$ cat src/rtl/apb4_req_bridge_pkg.sv
// Shared definitions for the APB4 request bridge.
// Holds the FSM encoding, the strobe width and the timeout counter sizing helper.
package apb4_req_bridge_pkg;

  localparam logic [1:0] ST_IDLE   = 2'd0;
  localparam logic [1:0] ST_SETUP  = 2'd1;
  localparam logic [1:0] ST_ACCESS = 2'd2;
  localparam logic [1:0] ST_RESP   = 2'd3;

  localparam int STRB_W          = 4;
  localparam int TIMEOUT_DEFAULT = 255;

  // A disabled timeout (0) still needs a 1-bit counter to keep the RTL legal.
  function automatic int tmo_width(input int timeout);
    return (timeout > 0) ? $clog2(timeout + 1) : 1;
  endfunction

endpackage

$ cat src/rtl/apb4_req_bridge_if.sv
// Request/response channel plus APB4 bus for the bridge.
// The master modport is the bridge itself; slave is the requester and peripheral side.
interface apb4_req_bridge_if #(
  parameter int ADDR_WIDTH = 32,
  parameter int DATA_WIDTH = 32
);

  logic                                    req_valid;
  logic                                    req_ready;
  logic                                    req_write;
  logic [ADDR_WIDTH-1:0]                   req_addr;
  logic [DATA_WIDTH-1:0]                   req_wdata;
  logic [apb4_req_bridge_pkg::STRB_W-1:0]  req_wstrb;
  logic                                    rsp_valid;
  logic                                    rsp_ready;
  logic [DATA_WIDTH-1:0]                   rsp_rdata;
  logic                                    rsp_err;
  logic [ADDR_WIDTH-1:0]                   paddr;
  logic [2:0]                              pprot;
  logic                                    psel;
  logic                                    penable;
  logic                                    pwrite;
  logic [DATA_WIDTH-1:0]                   pwdata;
  logic [apb4_req_bridge_pkg::STRB_W-1:0]  pstrb;
  logic                                    pready;
  logic [DATA_WIDTH-1:0]                   prdata;
  logic                                    pslverr;

  modport master (
    input  req_valid, req_write, req_addr, req_wdata, req_wstrb, rsp_ready,
           pready, prdata, pslverr,
    output req_ready, rsp_valid, rsp_rdata, rsp_err,
           paddr, pprot, psel, penable, pwrite, pwdata, pstrb
  );

  modport slave (
    output req_valid, req_write, req_addr, req_wdata, req_wstrb, rsp_ready,
           pready, prdata, pslverr,
    input  req_ready, rsp_valid, rsp_rdata, rsp_err,
           paddr, pprot, psel, penable, pwrite, pwdata, pstrb
  );

endinterface

$ cat src/rtl/apb4_bridge_tmo.sv
// Access-phase timeout: counts enabled cycles since clear, saturating at TIMEOUT.
// expired_o fires on the TIMEOUT-th enabled cycle; TIMEOUT=0 never expires.
module apb4_bridge_tmo
  import apb4_req_bridge_pkg::*;
#(
  parameter int TIMEOUT = TIMEOUT_DEFAULT
) (
  input  logic clk_i,
  input  logic rst_ni,
  input  logic clear_i,
  input  logic en_i,
  output logic expired_o
);

  localparam int            CW   = tmo_width(TIMEOUT);
  localparam logic [CW-1:0] LAST = CW'((TIMEOUT > 0) ? TIMEOUT - 1 : 0);
  localparam logic [CW-1:0] SAT  = CW'(TIMEOUT);

  logic [CW-1:0] cnt_q, cnt_d;

  always_comb begin
    cnt_d = cnt_q;
    if (clear_i) begin
      cnt_d = '0;
    end else if (en_i && (cnt_q != SAT)) begin
      cnt_d = cnt_q + 1'b1;
    end
  end

  always_ff @(posedge clk_i or negedge rst_ni) begin
    if (!rst_ni) begin
      cnt_q <= '0;
    end else begin
      cnt_q <= cnt_d;
    end
  end

  assign expired_o = (TIMEOUT != 0) && en_i && (cnt_q == LAST);

endmodule

$ cat src/rtl/apb4_req_bridge.sv
// Valid/ready register request to single APB4 transfer, one outstanding, with access timeout.
// Accept at T, SETUP T+1, ACCESS T+2.., rsp_valid the cycle after pready; req_ready only in IDLE.
module apb4_req_bridge
  import apb4_req_bridge_pkg::*;
#(
  parameter int ADDR_WIDTH = 32,
  parameter int DATA_WIDTH = 32,
  parameter int TIMEOUT    = TIMEOUT_DEFAULT
) (
  input logic              pclk,
  input logic              presetn,
  apb4_req_bridge_if.master bus
);

  localparam logic [ADDR_WIDTH-1:0] ADDR_MASK = {{(ADDR_WIDTH-2){1'b1}}, 2'b00};

  logic [1:0]            state_q, state_d;
  logic                  hold_write_q;
  logic [ADDR_WIDTH-1:0] hold_addr_q;
  logic [DATA_WIDTH-1:0] hold_wdata_q;
  logic [STRB_W-1:0]     hold_wstrb_q;
  logic [DATA_WIDTH-1:0] rsp_rdata_q, rsp_rdata_d;
  logic                  rsp_err_q, rsp_err_d;
  logic                  accept, busy, in_access, in_resp, tmo_expired;

  assign accept    = (state_q == ST_IDLE) && bus.req_valid;
  assign busy      = (state_q == ST_SETUP) || (state_q == ST_ACCESS);
  assign in_access = (state_q == ST_ACCESS);
  assign in_resp   = (state_q == ST_RESP);

  apb4_bridge_tmo #(
    .TIMEOUT (TIMEOUT)
  ) u_tmo (
    .clk_i     (pclk),
    .rst_ni    (presetn),
    .clear_i   (accept),
    .en_i      (in_access),
    .expired_o (tmo_expired)
  );

  always_comb begin
    state_d     = state_q;
    rsp_rdata_d = rsp_rdata_q;
    rsp_err_d   = rsp_err_q;
    case (state_q)
      ST_IDLE:   if (bus.req_valid) state_d = ST_SETUP;
      ST_SETUP:  state_d = ST_ACCESS;
      ST_ACCESS: begin
        // A slave answering on the expiry cycle still completes normally.
        if (bus.pready) begin
          state_d     = ST_RESP;
          rsp_rdata_d = hold_write_q ? '0 : bus.prdata;
          rsp_err_d   = bus.pslverr;
        end else if (tmo_expired) begin
          state_d     = ST_RESP;
          rsp_rdata_d = '0;
          rsp_err_d   = 1'b1;
        end
      end
      ST_RESP:   if (bus.rsp_ready) state_d = ST_IDLE;
      default:   state_d = ST_IDLE;
    endcase
  end

  always_ff @(posedge pclk or negedge presetn) begin
    if (!presetn) begin
      state_q     <= ST_IDLE;
      rsp_rdata_q <= '0;
      rsp_err_q   <= 1'b0;
    end else begin
      state_q     <= state_d;
      rsp_rdata_q <= rsp_rdata_d;
      rsp_err_q   <= rsp_err_d;
    end
  end

  always_ff @(posedge pclk or negedge presetn) begin
    if (!presetn) begin
      hold_write_q <= 1'b0;
      hold_addr_q  <= '0;
      hold_wdata_q <= '0;
      hold_wstrb_q <= '0;
    end else if (accept) begin
      hold_write_q <= bus.req_write;
      hold_addr_q  <= bus.req_addr;
      hold_wdata_q <= bus.req_wdata;
      hold_wstrb_q <= bus.req_wstrb;
    end
  end

  assign bus.req_ready = (state_q == ST_IDLE);
  assign bus.rsp_valid = in_resp;
  assign bus.rsp_rdata = in_resp ? rsp_rdata_q : '0;
  assign bus.rsp_err   = in_resp & rsp_err_q;

  assign bus.psel    = busy;
  assign bus.penable = in_access;
  assign bus.pprot   = 3'b000;
  assign bus.paddr   = busy ? (hold_addr_q & ADDR_MASK) : '0;
  assign bus.pwrite  = busy & hold_write_q;
  assign bus.pwdata  = (busy && hold_write_q) ? hold_wdata_q : '0;
  assign bus.pstrb   = (busy && hold_write_q) ? hold_wstrb_q : '0;

endmodule

$ cat src/flat_wrapper.sv
// flat-port wrapper written by rule: the top's interface ports become plain ports
module apb4_req_bridge_flat import apb4_req_bridge_pkg::*;
#(
  parameter int ADDR_WIDTH = 32,
  parameter int DATA_WIDTH = 32,
  parameter int TIMEOUT    = TIMEOUT_DEFAULT
)
  (pclk, presetn, bus_req_valid, bus_req_write, bus_req_addr, bus_req_wdata, bus_req_wstrb, bus_rsp_ready, bus_pready, bus_prdata, bus_pslverr, bus_req_ready, bus_rsp_valid, bus_rsp_rdata, bus_rsp_err, bus_paddr, bus_pprot, bus_psel, bus_penable, bus_pwrite, bus_pwdata, bus_pstrb);
  apb4_req_bridge_if #(.ADDR_WIDTH(ADDR_WIDTH), .DATA_WIDTH(DATA_WIDTH)) bus_i ();
  input logic pclk;
  input logic presetn;
  input wire logic [$bits(bus_i.req_valid)-1:0] bus_req_valid;
  input wire logic [$bits(bus_i.req_write)-1:0] bus_req_write;
  input wire logic [$bits(bus_i.req_addr)-1:0] bus_req_addr;
  input wire logic [$bits(bus_i.req_wdata)-1:0] bus_req_wdata;
  input wire logic [$bits(bus_i.req_wstrb)-1:0] bus_req_wstrb;
  input wire logic [$bits(bus_i.rsp_ready)-1:0] bus_rsp_ready;
  input wire logic [$bits(bus_i.pready)-1:0] bus_pready;
  input wire logic [$bits(bus_i.prdata)-1:0] bus_prdata;
  input wire logic [$bits(bus_i.pslverr)-1:0] bus_pslverr;
  output wire logic [$bits(bus_i.req_ready)-1:0] bus_req_ready;
  output wire logic [$bits(bus_i.rsp_valid)-1:0] bus_rsp_valid;
  output wire logic [$bits(bus_i.rsp_rdata)-1:0] bus_rsp_rdata;
  output wire logic [$bits(bus_i.rsp_err)-1:0] bus_rsp_err;
  output wire logic [$bits(bus_i.paddr)-1:0] bus_paddr;
  output wire logic [$bits(bus_i.pprot)-1:0] bus_pprot;
  output wire logic [$bits(bus_i.psel)-1:0] bus_psel;
  output wire logic [$bits(bus_i.penable)-1:0] bus_penable;
  output wire logic [$bits(bus_i.pwrite)-1:0] bus_pwrite;
  output wire logic [$bits(bus_i.pwdata)-1:0] bus_pwdata;
  output wire logic [$bits(bus_i.pstrb)-1:0] bus_pstrb;
  assign bus_i.req_valid = bus_req_valid;
  assign bus_i.req_write = bus_req_write;
  assign bus_i.req_addr = bus_req_addr;
  assign bus_i.req_wdata = bus_req_wdata;
  assign bus_i.req_wstrb = bus_req_wstrb;
  assign bus_i.rsp_ready = bus_rsp_ready;
  assign bus_i.pready = bus_pready;
  assign bus_i.prdata = bus_prdata;
  assign bus_i.pslverr = bus_pslverr;
  assign bus_req_ready = bus_i.req_ready;
  assign bus_rsp_valid = bus_i.rsp_valid;
  assign bus_rsp_rdata = bus_i.rsp_rdata;
  assign bus_rsp_err = bus_i.rsp_err;
  assign bus_paddr = bus_i.paddr;
  assign bus_pprot = bus_i.pprot;
  assign bus_psel = bus_i.psel;
  assign bus_penable = bus_i.penable;
  assign bus_pwrite = bus_i.pwrite;
  assign bus_pwdata = bus_i.pwdata;
  assign bus_pstrb = bus_i.pstrb;
  apb4_req_bridge #(.ADDR_WIDTH(ADDR_WIDTH), .DATA_WIDTH(DATA_WIDTH), .TIMEOUT(TIMEOUT)) u_core (.pclk(pclk), .presetn(presetn), .bus(bus_i));
endmodule
$ cat config.mk
export PLATFORM = asap7
export DESIGN_NAME = apb4_req_bridge_flat
export DESIGN_NICKNAME = d
export VERILOG_FILES = /design/src/rtl/apb4_req_bridge_pkg.sv /design/src/rtl/apb4_req_bridge_if.sv /design/src/rtl/apb4_bridge_tmo.sv /design/src/rtl/apb4_req_bridge.sv /design/src/flat_wrapper.sv
export SDC_FILE = /design/constraint.sdc
export NUM_CORES = 1
export LEC_CHECK = 0
export ABC_CLOCK_PERIOD_IN_PS = 270
export CAP_MARGIN = 20
export CORE_UTILIZATION = 58
export CORNER = TC
export DETAILED_ROUTE_END_ITERATION = 8
export DONT_BUFFER_PORTS = 1
export PLACE_DENSITY = 0.76
export SYNTH_ARGS = -nofsm -noshare
export SYNTH_HDL_FRONTEND = slang
export SYNTH_SLANG_ARGS = --single-unit
$ cat constraint.sdc
# times in ps, capacitances in fF
create_clock -name pclk -period 270 [get_ports pclk]
set_clock_uncertainty 10 [all_clocks]
set_input_delay 40.5 -clock pclk [delete_from_list [all_inputs] [get_ports pclk]]
set_output_delay 40.5 -clock pclk [all_outputs]
set_load 1 [all_outputs]
=== Yosys cells after proc, flatten, opt, wreduce, memory -nomap -nowiden ===
Cells that the tools add are included.

* Flip-flop bits (word level): 112
* Bits of input ports: 107
* Output and inout port bits: 109
* Logic and storage cells: 45

* Add/subtract/negate cells: 1
* Equality and inequality tests: 8
* Muxes and demuxes: 16
* Bitwise logic cells: 2
* Reduce and logical (&&, ||, !) cells: 10

{| class="wikitable"
|+ Operator list
! operator !! count
|-
| 2-to-1 mux 32 bit || 6
|-
| 2-to-1 mux 8 bit || 2
|-
| adder 8 x 1 -> 8 bit, second input constant || 1
|-
| == test 8 bit, second input constant || 1
|-
| 2-to-1 mux 2 bit || 4
|-
| inequality test 8 bit, second input constant || 1
|-
| case mux 2 bit (4 select lines) || 1
|-
| == test 2 bit, second input constant || 2
|-
| logical AND 1 bit || 4
|-
| 2-to-1 mux 4 bit || 1
|-
| inequality test 2 bit, second input constant || 2
|-
| nonzero test 2 bit || 2
|-
| inequality test 3 x 2 -> 1 bit, second input constant || 1
|-
| AND reduction 3 bit || 1
|-
| AND 1 bit || 2
|-
| == test 2 x 1 -> 1 bit, second input constant || 1
|-
| zero test 2 bit || 1
|-
| 2-to-1 mux 1 bit || 2
|-
| AND reduction 2 bit || 1
|-
| logical OR 1 bit || 1
|}

=== Logic depth before layout (Yosys ltp) ===
* Word-level depth: 5
* Mapped depth: 6
* Depth with buffers taken out: 5

=== By module ===
A second synthesis with hierarchy kept.

* Cell total of the unflattened synthesis: 539
* Area total of the unflattened synthesis: 81.356 um^2

{| class="wikitable"
|+ Modules (own cells, without submodules)
! module !! instances !! cells an instance !! area each (um^2)
|-
| apb4_req_bridge || 1 || 497 || 75.131
|-
| apb4_bridge_tmo || 1 || 42 || 6.226
|}

=== Worst setup path before layout ===
Ideal clock, no wire load.

* Path type: flip-flop to output port
* Start point: register u_core.state_q[0]
* End point: output bus_pwdata[10]
* Arrival time: 211.7 ps
* Path slack: 7.8 ps
* Cell stages (with the launch flop): 6
* Path buffers: 2
* Path through: DFFASRHQNx1 XNOR2x2 OR2x2 BUFx6f BUFx6f NOR2x1

* Cells in the longest elaborated chain, start to end: 4
* Elaborated cells on any way between the ends: 5

{| class="wikitable"
|+ RTL lines
! what !! RTL line !! text
|-
| from (decl) || apb4_req_bridge.sv:17 || <nowiki>logic [1:0] state_q, state_d;</nowiki>
|-
| from (signal assigned) || apb4_req_bridge.sv:71 || <nowiki>state_q <= state_d;</nowiki>
|-
| == test 2 x 1 -> 1 bit / == test 2 bit (equally long branches) || apb4_req_bridge.sv:27 || <nowiki>assign busy = (state_q == ST_SETUP) || (state_q == ST_ACCESS);</nowiki>
|-
| logical OR 1 bit * || apb4_req_bridge.sv:27 ||
|-
| logical AND 1 bit * || apb4_req_bridge.sv:101 || <nowiki>assign bus.pwdata = (busy && hold_write_q) ? hold_wdata_q : '0;</nowiki>
|-
| 2-to-1 mux 32 bit * || apb4_req_bridge.sv:101 ||
|-
| to (decl) || flat_wrapper.sv:30 || <nowiki>output wire logic [$bits(bus_i.pwdata)-1:0] bus_pwdata;</nowiki>
|}

Mark *: on every way between the ends. The rest lies on a longest branch, timed or not.

=== Worst setup path in the final report ===
* Start point: register u_core.state_q[0]
* End point: output bus_pstrb[3]

* Cells in the longest elaborated chain, start to end: 4
* Elaborated cells on any way between the ends: 5

{| class="wikitable"
|+ RTL lines
! what !! RTL line !! text
|-
| == test 2 x 1 -> 1 bit / == test 2 bit (equally long branches) || apb4_req_bridge.sv:27 ||
|-
| logical OR 1 bit * || apb4_req_bridge.sv:27 ||
|-
| logical AND 1 bit * || apb4_req_bridge.sv:102 || <nowiki>assign bus.pstrb = (busy && hold_write_q) ? hold_wstrb_q : '0;</nowiki>
|-
| 2-to-1 mux 4 bit * || apb4_req_bridge.sv:102 ||
|-
| to (decl) || flat_wrapper.sv:31 || <nowiki>output wire logic [$bits(bus_i.pstrb)-1:0] bus_pstrb;</nowiki>
|}

Marked as above.

==> results <==
- Counting tap cells, the placed design contains a total of 744 instances.
- The wire length after detailed routing is 2.76 mm.
- In this run, CTS created clock tree buffers numbering 9.
- The post-route worst setup slack is -47.7 ps.
- The number of primary I/O pins is 216.
- After synthesis, the mean cell area works out to 0.144 um^2.
- The worst path in the final design needs a cycle of 318 ps, including I/O delays and setup.
- The layout net count is 1101.
- The die outline area is 191 um^2.
- The critical path arrival is 267 ps.
- The max-slew violation total from the final report is 0.
- After synthesis the netlist holds a flip-flop and latch count of 110.
- The via count of the first global-routing pass was 6112.
- The number of violations of the max-capacitance limit is 0.
- The tree is rooted in a BUFx4_ASAP7_75t_R.
- The number of search-and-repair iterations in the first detailed-routing pass is 4.
- The largest single stage delay on the critical path is 72 ps.
- The initial cell density of the core is 0.595.
- The floorplan step set the die width to 13.8 um.
- The final route contains 7769 vias.
- The checks that failed: hold timing, setup timing.
- Port buffering added 0 buffers.
- The total internal power is 1990 uW.
- For this run, the number of standard cells in the final layout without fillers is 1084.
- The flow ran to the end, but the final reports show violations.
- On the final layout, the worst hold slack is -8.52 ps.
- The post-synthesis to final-layout area growth is 57.8%.
- The nature of the critical path endpoint is an output port.
- The static leakage is 0.103 uW.
- The routed length per instance is 2.55 um.
- For this run, the share of the core covered by cells in the final layout is 0.939.
- Data on the critical path is required at its endpoint by 220 ps.
- The worst pin sits at a relative slew slack of 0.142.
- The distinct cell type count of the synthesized netlist is 25.
- In the final layout, the share of cells above drive strength 1 is 0.507.
- The per-cell via count in the routed design is 7.17.
- The region available for standard cell placement spans 137 um^2.
- The overall overflow remaining after global route is 0.
- The power share of the clock group is 0.078.
- The final hold violation count is 2.
- The worst-case IR drop observed on VDD is 13700 uV.
- The logic gate share of total power is 0.601.
- The number of endpoints failing setup at the final stage is 212.
- Setup repair after global routing could not meet its margin everywhere.
- The repair_antennas step left the layout with diodes totalling 0.
- The critical path is of the flop to output port type.
- Walking the worst path, the cells encountered are XNOR2x2 -> OR2x6 -> BUFx12f -> NOR2x1.
- The number of clock sinks is 110.
- The power density relative to cell area is 25900 nW/um^2.
- The largest individual stage delay along the critical path comes from the cell DFFASRHQNx1_ASAP7_75t_R.
- The analysis attributes to net switching a power of 1330 uW.
- Of the available clock period, the critical path in the final layout requires 1.18.
- The count of warnings emitted by yosys is 1.
- TritonCTS built the clock tree.
- The final HPWL from detailed placement is 1.17 mm.
- The buffer depth of the longest clock path is 2.
- The vertical extent of the die is 13.8 um.
- STA classifies the critical path startpoint as a flop.
- The clock reaches the later pin of the worst-skew pair after 68 ps.
- After technology mapping, the gate count stands at 564.
- The post-detailed-route count of antenna-violating nets is 0.
- The starting DRC count in detailed routing is 163.
- For this run, the register share of the synthesized area comes to 0.513.
- Based on the critical path, the design can be clocked at up to 3.15 GHz.
- After detailed routing, the number of remaining DRC violations is 0.
- After clock tree synthesis, the clock-pin slew on the worst setup and hold paths is 32 ps.
- Entering global routing, the biggest net connects 96 pins.
- The slew of the pin with the lowest slew margin is 274 ps.
- The global-route total usage across every layer is 0.124.
- The level count of the clock H-tree is 3.
- The global-route wire length before repair is 3.07 mm.
- After synthesis the cells add up to 81.3 um^2.
- The share of total power dissipated in sequential elements is 0.321.
- Along the worst path, the maximum fanout reaches 18.
- The placer's final routability congestion estimate is 0.571.
- Row generation in the floorplan step produced 43 rows.
- Of the total power, the share spent switching nets is 0.402.
- In this run the worst hold path is classified as input pin to asynchronous set/reset pin.
final cells by class:
class,instances,area (um^2)
Inverter,43,2.11
Tie cell,115,5.03
Multi-Input combinational cell,364,41.1
Tap cell,86,2.51
Fill cell,325,8.37
Timing Repair Buffer,351,34.2
Clock buffer,12,1.44
Sequential cell,110,41.7
Clock inverter,3,0.219
cells in the mapped netlist:
cell type                  n  area share
BUFx2_ASAP7_75t_R         33       0.030
AND2x2_ASAP7_75t_R        34       0.037
NOR2x1_ASAP7_75t_R       137        0.15
AO21x1_ASAP7_75t_R       127        0.14
AND3x1_ASAP7_75t_R         4      0.0043
AOI211x1_ASAP7_75t_R       1      0.0022
AND4x1_ASAP7_75t_R         1      0.0013
INVx2_ASAP7_75t_R          2      0.0014
AO22x1_ASAP7_75t_R        32       0.052
NAND2x2_ASAP7_75t_R        1      0.0018
BUFx3_ASAP7_75t_R          8      0.0086
BUFx6f_ASAP7_75t_R         4      0.0072
OA211x2_ASAP7_75t_R        5      0.0072
TIEHIx1_ASAP7_75t_R        1     0.00054
OR2x2_ASAP7_75t_R          3      0.0032
DFFASRHQNx1_ASAP7_75t_R  110        0.51
OAI21x1_ASAP7_75t_R        3      0.0043
INVx1_ASAP7_75t_R         41       0.022
AOI21x1_ASAP7_75t_R        4      0.0057
OR4x2_ASAP7_75t_R          1      0.0014
OR3x1_ASAP7_75t_R          5      0.0054
XNOR2x2_ASAP7_75t_R        1      0.0020
TIELOx1_ASAP7_75t_R        1     0.00054
OR4x1_ASAP7_75t_R          3      0.0038
NAND2x1_ASAP7_75t_R        2      0.0022
cell usage in the layout, fill, tap and decap left out, drive strengths merged, types with 3 or more instances in the layout:
master and instances:
AND2 34, OR3 5, TIELO 5, TIEHI 110, AND3 4, OA211 5
BUF 363, NAND2 3, DFFASRHQN 110, AO21 127, OR4 4, OAI21 3
NOR2 137, INV 46, AOI21 4, OR2 3, AO22 32
critical path: cells and delay by family, from the launching register on:
kind | cells | cell delay (ps)
XOR/XNOR | 1 | 43
AND/OR/NAND/NOR | 2 | 52
buffers and inverters | 1 | 27
flip-flops | 1 | 72
power by group through the flow:
stage	sequential [uW]	clock (uW)	combinational, uW
2_1_floorplan	983	0	1050
4_1_cts	1000	254	1590
3_5_place_dp	996	0	1170
5_1_grt	1070	269	2050
6_report	1070	260	2000
3_3_place_gp	991	0	1150
final timing paths:
path	depth (start not counted)	start	to	slack, ps
setup / recovery	4	u_core.state_q[0]	bus_pstrb[3]	-48
hold reg to reg	1	u_core.u_tmo.cnt_q[7]	u_core.u_tmo.cnt_q[7]	54
setup reg to reg	9	u_core.state_q[0]	u_core.hold_addr_q[13]	-36
max in group asynchronous	3	presetn	u_core.rsp_rdata_q[19]	167
min in group pclk	4	bus_rsp_ready	u_core.state_q[1]	5
hold / removal	3	presetn	u_core.hold_addr_q[14]	-9
routing by layer:
| layer | GRT usage | vias up | wire length (um) |
|---|---|---|---|
| M4 | 0.0396 | 180 | 423 |
| M6 | 0 | 0 | 2 |
| M5 | 0.0553 | 2 | 167 |
| M3 | 0.252 | 958 | 1440 |
| M1 | - | 2578 | - |
| M7 | 0 | - | 0 |
| M2 | 0.264 | 4051 | 725 |
through the flow:
stage / power, uW / area, um^2 / hold WS [ps] / TNS, ps / setup WS (ps)
floorplan: 2030 / 86.2 / 9.34 / 0 / 7.79
global placement: 2140 / 87.9 / 11.1 / 0 / 15.5
detailed placement: 2170 / 87.9 / 10.9 / 0 / 12.6
CTS: 2850 / 109 / -21.3 / -3926 / -42.0
global route: 3390 / 128 / -0.901 / -6834 / -52.0
finish: 3320 / 128 / -8.52 / -6039 / -47.7
logic make-up after synthesis:
family | share of synthesized area
simple gates | 0.207
buf+inv | 0.0689
other cells | 0.00108
flops | 0.513
xor+xnor | 0.00197
compound gates | 0.208
state kept, by name, summed over array words and instances, names as in the netlist:
| register | cells |
|---|---|
| u_core.rsp_rdata_q | 32 |
| u_core.hold_wdata_q | 32 |
| u_core.hold_write_q | 1 |
| u_core.hold_addr_q | 30 |
| u_core.state_q | 2 |
| u_core.hold_wstrb_q | 4 |
| u_core.rsp_err_q | 1 |
| u_core.u_tmo.cnt_q | 8 |
timing repair:
| action | CTS | global route |
|---|---|---|
| hold buffers | 157 | 120 |
| gates cloned | 7 | 21 |
| endpoints found under the hold margin | 217 | 77 |
| pin swaps | 6 | 51 |
| setup endpoints to repair | 103 | 206 |
| setup buffers | 11 | 13 |
Note: power is estimated with default switching activity, not from simulation.
